<file path="config.mk">
export PLATFORM = ihp-sg13g2
export DESIGN_NAME = lab2_proc_mem_arbiter
export DESIGN_NICKNAME = d
export VERILOG_FILES = /design/src/rtl/lab2_proc_mem_arbiter.sv
export SDC_FILE = /design/constraint.sdc
export NUM_CORES = 1
export LEC_CHECK = 0
export BUFFER_PORTS_ARGS = -buffer_cell sg13g2_buf_2
export CAP_MARGIN = 15
export CORE_ASPECT_RATIO = 1.5
export CORE_MARGIN = 20
export CORE_UTILIZATION = 36
export CTS_CLUSTER_SIZE = 5
export DETAILED_ROUTE_END_ITERATION = 10
export PLACE_DENSITY = 0.89
export SLEW_MARGIN = 10
export SYNTH_ARGS = -nofsm -noshare
export SYNTH_HDL_FRONTEND = slang
export SYNTH_SLANG_ARGS = --single-unit
</file>
<file path="constraint.sdc">
create_clock -name clk -period 2.4 [get_ports clk]
set_input_delay 0 -clock clk [delete_from_list [all_inputs] [get_ports clk]]
set_output_delay 0 -clock clk [all_outputs]
set_load 0.01 [all_outputs]
</file>
<file path="src/rtl/lab2_proc_mem_arbiter.sv">
// Shares one memory port between imem and dmem val/rdy streams; round-robin grant
// (strict dmem priority when LAB2_PROC_MEM_ARB_FIXED_PRIO_EN is defined).
// Zero-latency combinational paths; requests stall while the order queue is full.

package lab2_mem_pkg;

  typedef struct packed {
    logic [2:0]  type_;
    logic [7:0]  opaque;
    logic [31:0] addr;
    logic [1:0]  len;
    logic [31:0] data;
  } mem_req_4B_t;

  typedef struct packed {
    logic [2:0]  type_;
    logic [7:0]  opaque;
    logic [1:0]  test;
    logic [1:0]  len;
    logic [31:0] data;
  } mem_resp_4B_t;

endpackage

module lab2_proc_mem_arbiter
  import lab2_mem_pkg::*;
#(
  parameter int p_num_outstanding = 4
) (
  input  logic         clk,
  input  logic         reset,

  input  logic         imem_reqstream_val,
  output logic         imem_reqstream_rdy,
  input  mem_req_4B_t  imem_reqstream_msg,

  output logic         imem_respstream_val,
  input  logic         imem_respstream_rdy,
  output mem_resp_4B_t imem_respstream_msg,

  input  logic         dmem_reqstream_val,
  output logic         dmem_reqstream_rdy,
  input  mem_req_4B_t  dmem_reqstream_msg,

  output logic         dmem_respstream_val,
  input  logic         dmem_respstream_rdy,
  output mem_resp_4B_t dmem_respstream_msg,

  output logic         mem_reqstream_val,
  input  logic         mem_reqstream_rdy,
  output mem_req_4B_t  mem_reqstream_msg,

  input  logic         mem_respstream_val,
  output logic         mem_respstream_rdy,
  input  mem_resp_4B_t mem_respstream_msg
);

  localparam int c_ptr_w = (p_num_outstanding > 1) ? $clog2(p_num_outstanding) : 1;
  localparam int c_cnt_w = $clog2(p_num_outstanding) + 1;
  localparam logic [c_cnt_w-1:0] c_full_cnt = c_cnt_w'(p_num_outstanding);

  // Order queue: one bit per in-flight request, 0 = imem, 1 = dmem.
  logic [p_num_outstanding-1:0] r_order;
  logic [c_ptr_w-1:0]           r_head;
  logic [c_ptr_w-1:0]           r_tail;
  logic [c_cnt_w-1:0]           r_count;
`ifndef LAB2_PROC_MEM_ARB_FIXED_PRIO_EN
  logic                         r_last_grant;
`endif

  logic w_full;
  logic w_empty;
  logic w_grant_vld;
  logic w_grant_id;
  logic w_req_ok;
  logic w_resp_ok;
  logic w_head_id;
  logic w_mem_req_val;
  logic w_mem_resp_rdy;
  logic w_push;
  logic w_pop;

  assign w_full    = (r_count == c_full_cnt);
  assign w_empty   = (r_count == '0);
  assign w_head_id = r_order[r_head];
  assign w_req_ok  = !reset && !w_full;
  assign w_resp_ok = !reset && !w_empty;

  always_comb begin
    w_grant_vld = imem_reqstream_val || dmem_reqstream_val;
`ifdef LAB2_PROC_MEM_ARB_FIXED_PRIO_EN
    w_grant_id  = dmem_reqstream_val;
`else
    // On a tie the port that did not win last time is served.
    if (imem_reqstream_val && dmem_reqstream_val)
      w_grant_id = ~r_last_grant;
    else
      w_grant_id = dmem_reqstream_val;
`endif
  end

  always_comb begin
    w_mem_req_val      = w_req_ok && w_grant_vld;
    imem_reqstream_rdy = w_req_ok && w_grant_vld && !w_grant_id && mem_reqstream_rdy;
    dmem_reqstream_rdy = w_req_ok && w_grant_vld &&  w_grant_id && mem_reqstream_rdy;
    mem_reqstream_msg  = '0;
    if (!reset && w_grant_vld)
      mem_reqstream_msg = w_grant_id ? dmem_reqstream_msg : imem_reqstream_msg;
  end

  assign mem_reqstream_val = w_mem_req_val;

  always_comb begin
    imem_respstream_val = w_resp_ok && !w_head_id && mem_respstream_val;
    dmem_respstream_val = w_resp_ok &&  w_head_id && mem_respstream_val;
    w_mem_resp_rdy      = w_resp_ok && (w_head_id ? dmem_respstream_rdy : imem_respstream_rdy);
    imem_respstream_msg = reset ? '0 : mem_respstream_msg;
    dmem_respstream_msg = reset ? '0 : mem_respstream_msg;
  end

  assign mem_respstream_rdy = w_mem_resp_rdy;

  assign w_push = w_mem_req_val && mem_reqstream_rdy;
  assign w_pop  = mem_respstream_val && w_mem_resp_rdy;

  always_ff @(posedge clk) begin
    if (reset) begin
      r_order <= '0;
      r_head  <= '0;
      r_tail  <= '0;
      r_count <= '0;
    end else begin
      if (w_push) begin
        r_order[r_tail] <= w_grant_id;
        r_tail          <= r_tail + 1'b1;
      end
      if (w_pop)
        r_head <= r_head + 1'b1;
      case ({w_push, w_pop})
        2'b10:   r_count <= r_count + 1'b1;
        2'b01:   r_count <= r_count - 1'b1;
        default: r_count <= r_count;
      endcase
    end
  end

`ifndef LAB2_PROC_MEM_ARB_FIXED_PRIO_EN
  // Only a fired request moves the grant, so a stalled grant stays put.
  always_ff @(posedge clk) begin
    if (reset)
      r_last_grant <= 1'b0;
    else if (w_push)
      r_last_grant <= w_grant_id;
  end
`endif

endmodule

</file>
---- After elaboration in Yosys (flattened, before gate mapping) ----
Cells that the tools add are included.
word-level totals
  register bits ........................... 12
  input port bits ......................... 209
  output and inout bits ................... 177
  logic and storage cells ................. 52
operators by class
  $add $sub $neg .......................... 4
  magnitude comparators ................... 3
  eq/ne operators ......................... 3
  multiplexer cells ....................... 11
  bitwise logic cells ..................... 1
  reductions and logical operators ........ 25
operators with widths
  operator                                                                              count
  77-bit 2-to-1 mux                                                                     2
  47-bit 2-to-1 mux                                                                     1
  1-bit logical AND                                                                     17
  2-bit by 3-bit less-than comparator with 1-bit output (second input constant)         2
  3-bit one-hot mux with 2 select lines                                                 1
  1-bit logical NOT                                                                     5
  2-bit by 1-bit adder with 2-bit output (second input constant)                        2
  4-bit bitwise mux                                                                     1
  1-bit 2-to-1 mux                                                                      4
  3-bit by 1-bit adder with 3-bit output (second input constant)                        1
  3-bit equality test (second input constant)                                           1
  3-bit logical NOT                                                                     1
  3-bit by 1-bit subtractor with 3-bit output (second input constant)                   1
  1-bit binary-select mux with 2-bit select                                             1
  1-bit demux with 2-bit select                                                         1
  2-bit by 1-bit equality test with 1-bit output (second input constant)                1
  2-bit equality test (second input constant)                                           1
  2-bit by 1-bit greater-or-equal comparator with 1-bit output (second input constant)  1
  2-bit nonzero test                                                                    1
  1-bit logical OR                                                                      1
  1-bit NOT                                                                             1

---- Logic depth before layout (Yosys ltp) ----
Gate-level depths: netlist of run 1.
  depth in word-level cells ............... 7
  mapped depth ............................ 7
  depth with buffers taken out ............ 5

---- Least setup slack after synthesis of run 1 ----
OpenSTA, ideal clock, no wires.
  kind .................................... flip-flop to flip-flop
  from .................................... register r_head[0]
  to ...................................... register r_count[1]
  setup time .............................. 122 ps
  arrival ................................. 1009 ps
  data required time ...................... 2278 ps
  path slack .............................. 1269 ps
  cell stages (with the launch flop) ...... 6
  buffers on the path ..................... 0
  clock period less this slack ............ 1131 ps
  cell sequence ........................... dfrbpq_1 > mux4_1 > mux2_2 > nand2_2 > mux2_1 > mux2_1
between the ends
  word-level cells in the longest chain between the ends .. 7
  elaborated cells between the ends (all ways) .. 9
  those cells by class .................... eq/ne (2); mux (4); reduce/logical (3)
ends and longest elaborated chain
  what                                                                                          line  text
  from (decl)                                                                                   64    logic [c_ptr_w-1:0] r_head;
  from (signal assigned)                                                                        138   r_head <= r_head + 1'b1;
  1-bit binary-select mux with 2-bit select *                                                   85    assign w_head_id = r_order[r_head];
  1-bit 2-to-1 mux (implied by the code) *                                                      85
  1-bit 2-to-1 mux *                                                                            116   w_mem_resp_rdy = w_resp_ok && (w_head_id ? dmem_respstream_rdy : imem_respstream_rdy);
  1-bit logical AND *                                                                           116
  1-bit logical AND *                                                                           124   assign w_pop = mem_respstream_val && w_mem_resp_rdy;
  2-bit by 1-bit equality test with 1-bit output / 2-bit equality test (equally long branches)  139   case ({w_push, w_pop})
  3-bit one-hot mux with 2 select lines / 2-bit nonzero test (equally long branches)            n/a
  to (signal assigned)                                                                          140   2'b10: r_count <= r_count + 1'b1;
  to (signal assigned)                                                                          141   2'b01: r_count <= r_count - 1'b1;
  to (signal assigned)                                                                          142   default: r_count <= r_count;
  to (decl)                                                                                     66    logic [c_cnt_w-1:0] r_count;
Every way passes the cells marked *; elsewhere a longest branch is shown, timed or not. The select of a mux whose other input is x is not followed.
A chain may end at the register's enable or synchronous reset.

==> summary.md, run 1 <==
| Metric | Value |
|---|---|
| Final Critical Period | 1.459 ns |
| Ant. Diodes | 0 |
| Worst Hold Launch | mem_reqstream_rdy |
| Synth top cells by count | nand2_1 (158), a21oi_1 (84), buf_1 (80) |
| RSZ-0062 raised after global routing | no |
| # DRC | 0 |
| GR Overflow Total | 0 |
| Overall global routing resource usage | around 12% |
| RR Startpoint | r_count[0]$_SDFFE_PP0P_ |
| CP top delay family | buffers and inverters |
| Initial antenna violation count | 0 |
| CTS clk-pin slew, worst paths | 0.04 ns |
| Reg2reg path depth | 6 |
| Drt first pass iters | 4 |
| Clk_skew | approximately 0.0017 ns |
| Worst path buffer plus inverter count | 4 |
| Worst skew pair latency | 0.17 ns |
| Area contributors post-synth | nand2_1 (28%), a21oi_1 (18%), dfrbpq_1 (14%), buf_1 (14%), nor2b_1 (10%) |
| Total power | 0.8411 mW |
| Crit Path Max Fanout | 8 |
| Final WL | 21,270 µm |
| Die Wd | 127.8 µm |
| FF+latch count, synth | 12 |
| Setup bufs post-CTS | 0 |
| Internal reg-to-reg setup slack | 1.03 ns |
| Die ar. | around 22,000 µm² |
| FILL cells | 607 |
| Worst slew pin tran | 0.3679 ns |
| Drt initial violations | ~180 |
| Port Buf Inserts | between 300 and 400 |
| CTS tree | built |
| Worst path most repeated cell | buf_1 |
| GPL Wtd Cong | 0.6802 |
| Post-synth cell types | 26 |
| Final Hold Fails | 0 |
| Final Slew Violations | 0 |
| Layout net count | between 1,000 and 1,500 |
| Area of the multi-input gates | 2890 µm² |
| Max-fanout violation count | 0 |
| Non-Filler Instances | 807 |
| Die outline height | 171.8 µm |
| I/O pin total | 386 |
| Layout cell share with drive strength beyond 1 | 48.70% |
| FF+latch area | 587.9 µm² |
| Worst setup EP type | primary output |
| Total negative slack | 0 ns |
| Average size of a mapped cell | 9.446 µm² |
| Initial Util | 37.10% |
| Synth area leader | nand2_1 |
| CP peak stage delay | 0.26 ns |
| Fin Hold WS | 0.09399 ns |
| Ys Warns | 1 |
| CTS Root Cell | buf_4 |
| Power Density | 111.7 nW/µm² |
| Routed Antenna Nets | 0 |
| Largest net degree at the start of global routing | 9 |
| Sequential fraction of the synthesis area | 14.11% |
| Num tapcells | 0 |
| Max IR drop VDD | 1.581 mV |
| Worst Setup Start Kind | flop |
| Fmax | 0.6855 GHz |
| First-pass GRT wire length | 29,280 µm |
| Count of final setup violators | 0 |
| Core Area | 11,230 µm² |
| CP cell instances | a21oi_1 -> buf_1 -> buf_1 -> buf_1 -> nand2_1 -> a21oi_1 -> buf_2 |
| Tcrit/Tclk final | about 61% |
| Hold depth | 3 |
| P&R area growth vs syn | 80.75% |
| Post-synthesis cell count | 441 |
| Max Buffers Root-to-Sink | 2 |
| Worst EP required | 2.40 ns |
| Critical path type | flop to primary output |
| Vias per cell | roughly 4.9 |
| Max-cap viol count | 0 |
| Post-Route Utilization | 67.07% |
| H-tree depth | 1 |
| Total leakage power | just under 300 nW |
| Post-synth top area share | 27.53% |
| Mapped Area | 4166 µm² |
| Hold Crit Class | input port to flop |
| Worst path arrival time | 1.46 ns |
| Min-Delay Endpoint | r_tail[1]$_SDFFE_PP0P_ |
| Endpoint of the worst-slack reg-to-reg timing path | r_count[2]$_SDFFE_PP0P_ |
| Clk sinks | 12 |
| Outcome | finished clean |
| Max-slew headroom | 85.33% |
| Cell Count Post-Placement | approximately 800 |
| Most common cell in the netlist | nand2_1 |
| Drt wl/cell | 26.36 µm |
| Prevailing post-synth register cell | dfrbpq_1 |
| FP Rows | 34 |
| DP HPWL | 19,580 µm |
| Vias in the first global route | 3,914 |
| TritonCTS buffer count | 3 |
| Slowest cell on the critical path | a21oi_1 |
| Total number of vias | 3,971 |
## kinds of logic after synthesis
group,share of synthesized area [%]
AOI/OAI and AO/OA,20.12
DFF,14.11
buffers and inverters,16.33
xor gates and xnor gates,0.6969
and+or+nand+nor,44.12
other,0.1742
muxes,4.443
## flip-flops by register name, summed over array words and instances, names as in the netlist
signal / count
r_count: 3
r_head: 2
r_last_grant: 1
r_order: 4
r_tail: 2
## timing repair
action,in CTS,in global routing
gates resized for setup,0,0
endpoints found under the hold margin,1,0
hold buffers,1,0
## worst register-to-register path: stages (launching register included)
cell	delay, ns
dfrbpq_1	0.24
nor2_1	0.06
a221oi_1	0.32
buf_1	0.22
nand4_1	0.14
mux2_1	0.15
mux2_1	0.13
## cell usage in the layout, fill, tap and decap left out, drive strengths merged
cell         instances
inv                 11
and2                 5
tiehi               12
o21ai                4
nand3                4
nor2b               48
nand2              159
nand4                4
xor2                 2
a221oi               1
buf                436
nor3                 4
a21oi               84
mux4                 1
and3                 1
nand3b               1
nor2                 7
dfrbpq              12
mux2                 8
dlygate4sd3          1
a21o                 2
## power by group
group | internal [mW] | switching (mW)
combinational | 0.236 | 0.233
sequential | 0.281 | 0.00558
clock | 0.0459 | 0.0393
total | 0.563 | 0.278
## worst max path at each step
stage / cells after the start / slack (ns) / start / end
finish: 7 / 0.94 / r_last_grant$_SDFFE_PP0P_ / mem_reqstream_msg[68]
CTS: 7 / 0.91 / r_last_grant$_SDFFE_PP0P_ / mem_reqstream_msg[36]
global placement: 6 / 1.12 / r_count[0]$_SDFFE_PP0P_ / r_count[2]$_SDFFE_PP0P_
floorplan: 5 / 1.27 / r_head[0]$_SDFFE_PP0P_ / r_count[1]$_SDFFE_PP0P_
global route: 7 / 0.75 / r_last_grant$_SDFFE_PP0P_ / mem_reqstream_msg[27]
detailed placement: 6 / 1.06 / r_count[0]$_SDFFE_PP0P_ / r_count[2]$_SDFFE_PP0P_
## metrics by stage
stage / area [µm²] / setup slack (ns)
final: 7530 / 0.9413
after global routing: 7530 / 0.7515
after CTS: 7530 / 0.9077
after detailed placement: 7470 / 1.059
after global placement: 7470 / 1.124
after floorplan: 4246 / 1.269
## layout make-up
class	instances	area share, %
multi-input cells	335	38.39
flip-flops and latches	12	7.807
repair buffers	434	51.25
clock buffers	3	0.5783
tie cells	12	1.157
inverters	11	0.8193
## metal layers
metal | routed length [µm] | up-vias | GRT usage, %
Metal1 | - | 2090 | -
Metal2 | 10050 | 1779 | 29.22
Metal3 | 10700 | 102 | 21.10
Metal4 | 521 | 0 | 0
Metal5 | 0 | - | 0
No activity file was read; power rests on OpenSTA's default activity.
==> inputs of run 2 (changes only) <==
CORE_UTILIZATION = 30   (was 36)
PLACE_DENSITY = 0.79   (was 0.89)
clock period = 1.2 ns   (was 2.4 ns; I/O delays follow)
==> run 2 against run 1 <==
  * First-iteration DRC count up 28%
  * Routed wire length up 5.1%
  * Combinational power increased by 110%
  * Cell count up 1.7%
==> summary.md, run 2 (synthesis results as in run 1) <==
| Metric | Value |
|---|---|
| Outcome | finished clean |
| Layout net count | 1,032 (+1.4%) |
| Worst setup EP type | flop |
| Ant. Diodes | 0 (unchanged) |
| H-tree depth | 1 (unchanged) |
| CTS Root Cell | buf_8 |
| Max-slew headroom | 91.80% (+6.5 points) |
| CP cell instances | mux4_1 -> mux2_2 -> nand2_2 -> mux2_1 -> mux2_1 |
| RR Startpoint | r_head[0]$_SDFFE_PP0P_ |
| First-pass GRT wire length | 29,840 µm (+1.9%) |
| Final Slew Violations | 0 (unchanged) |
| Max-fanout violation count | 0 (unchanged) |
| Cell Count Post-Placement | 815 (+1.5%) |
| Post-Route Utilization | 57.32% (-9.7 points) |
| Drt first pass iters | 5 (+1) |
| Hold depth | 2 (-1) |
| Max-cap viol count | 0 (unchanged) |
| Drt initial violations | 236 (+28%) |
| Hold Crit Class | input port to flop |
| # DRC | 0 (unchanged) |
| Sequential power share | 31.4% (-2.7 points) |
| Worst path arrival time | 1.16 ns (-0.30 ns) |
| Min-Delay Endpoint | r_head[0]$_SDFFE_PP0P_ |
| I/O pin total | 386 (unchanged) |
| CP startpoint | r_head[0]$_SDFFE_PP0P_ |
| RSZ-0062 raised after global routing | yes |
| Tcrit/Tclk final | 95.51% |
| Port Buf Inserts | 385 (unchanged) |
| Vias per cell | 4.926 (+0.10%) |
| Die outline height | 184.3 µm (+7.3%) |
| Endpoint of the worst-slack reg-to-reg timing path | r_count[1]$_SDFFE_PP0P_ |
| TritonCTS buffer count | 3 (unchanged) |
| Area of the multi-input gates | 2898 µm² (+0.25%) |
| Initial Util | 31.03% (-6.1 points) |
| Total leakage power | 409.3 nW (+41%) |
| FILL cells | 819 (+35%) |
| Final Critical Period | 1.146 ns |
| Die Wd | 136.2 µm (+6.6%) |
| Num tapcells | 0 (unchanged) |
| Reg2reg path depth | 5 (-1) |
| Drt wl/cell | 27.23 µm (+3.3%) |
| Final WL | 22,360 µm (+5.1%) |
| CP top delay family | multiplexers |
| Sw frac | 32.16% (-0.90 points) |
| Max reg flops | 4 (unchanged) |
| Count of final setup violators | 0 (unchanged) |
| Critical path type | flop to flop |
| Worst EP required | 1.21 ns (-1.19 ns) |
| P&R area growth vs syn | 84.76% |
| Routed Antenna Nets | 0 (unchanged) |
| Fmax | 0.8725 GHz |
| Int Pwr | 1.237 mW (+120%) |
| Max Buffers Root-to-Sink | 2 (unchanged) |
| CTS tree | built |
| Final Hold Fails | 0 (unchanged) |
| Slowest cell on the critical path | mux4_1 |
| Worst Setup Start Kind | flop |
| Worst path most repeated cell | mux2_1 |
| DP HPWL | 20,570 µm (+5.0%) |
| GPL Wtd Cong | 0.6834 (+0.47%) |
| CTS clk-pin slew, worst paths | 0.03 ns (about the same) |
| Reg with most FFs | r_order |
| Worst path buffer plus inverter count | 0 (-4) |
| CP peak stage delay | 0.27 ns (about the same) |
| Vias in the first global route | 3,870 (-1.1%) |
| Clock power share | 15.4% (+5.2 points) |
| Worst Hold Launch | reset |
| Initial antenna violation count | 0 (unchanged) |
| Max IR drop VDD | 5.591 mV (+250%) |
| Core Area | 13,430 µm² (+20%) |
| Clk_skew | 0.001740 ns (+0.00007779 ns) |
| Non-Filler Instances | 821 (+1.7%) |
| Total number of vias | 4,044 (+1.8%) |
| Combinational Power Share | 53.2% (-2.5 points) |
| GR Overflow Total | 0 (unchanged) |
| Total negative slack | 0 ns (unchanged) |
| Sw Pwr | 0.5865 mW (+110%) |
| Largest net degree at the start of global routing | 9 (unchanged) |
| Commonest cells after routing, fill and taps aside | buf_2 (399), nand2_1 (158), a21oi_1 (83) |
| Fin Hold WS | 0.05419 ns (-0.03980 ns) |
| Clk sinks | 12 (unchanged) |
| Internal reg-to-reg setup slack | 0.05 ns (-0.98 ns) |
| Biggest regs | r_order: 4 flops, r_count: 3 flops |
| Power Density | 237.0 nW/µm² (+110%) |
| Layout cell share with drive strength beyond 1 | 49.82% (+1.1 points) |
| Worst slew pin tran | 0.2056 ns (-0.1623 ns) |
| FF+latch area | 587.9 µm² (unchanged) |
| FP Rows | 37 (+8.8%) |
| Crit Path Max Fanout | 3 (-5) |
| Worst skew pair latency | 0.13 ns (-0.04 ns) |
| DP Worst Slack | 0.05198 ns (-1.007 ns) |
| Die ar. | 25,110 µm² (+14%) |
| Post-CTS Hold Buffers | 0 (-1) |
| Overall global routing resource usage | 11.12% (-1.2 points) |
| Most common cell after layout, fill and taps aside | buf_2 |
| Setup ws final | 0.05384 ns (-0.8874 ns) |
run 2: through the flow:
step	area [µm²]	power [mW]
6_report	7697	1.824
5_1_grt	7697	1.927
4_1_cts	7662	1.822
3_5_place_dp	7584	1.536
3_3_place_gp	7584	1.510
2_1_floorplan	4246	0.9948
run 2: power by group through the flow:
stage | Clock (mW) | Sequential [mW] | Combinational, mW
after floorplan | 0 | 0.577 | 0.418
after global placement | 0 | 0.577 | 0.933
after detailed placement | 0 | 0.578 | 0.958
after CTS | 0.288 | 0.573 | 0.961
after global routing | 0.303 | 0.574 | 1.05
final | 0.281 | 0.573 | 0.970
run 2: worst max path at each step:
stage,endpoint,slack (ns),cells after the start
floorplan,r_count[1]$_SDFFE_PP0P_,0.07,5
global placement,r_count[1]$_SDFFE_PP0P_,0.08,5
detailed placement,r_count[0]$_SDFFE_PP0P_,0.05,6
CTS,r_count[0]$_SDFFE_PP0P_,0.04,6
global route,r_order[1]$_SDFFE_PP0P_,-0.02,6
finish,r_count[1]$_SDFFE_PP0P_,0.05,5
run 2: area by class of cell:
cell class	instances	area share (%)
flip-flops and latches	12	7.638
clock buffers	3	0.9194
multi-input cells	335	37.65
inverters	11	0.8015
repair buffers	448	51.86
tie cells	12	1.132
run 2: metal layers:
layer   GRT usage, %  part of all wire, %  routed length, µm
Metal5             0               0.0045                  1
Metal3         18.39                   49              10910
Metal2         26.26                   47              10500
Metal4        0.6270                  4.2                943
run 2: what timing repair did:
item / CTS / global route
setup buffers: 0 / 3
pin swaps: 0 / 2
resized for setup: 2 / 7
hold endpoints to repair: 0 / 0
setup endpoints to repair: 24 / 26
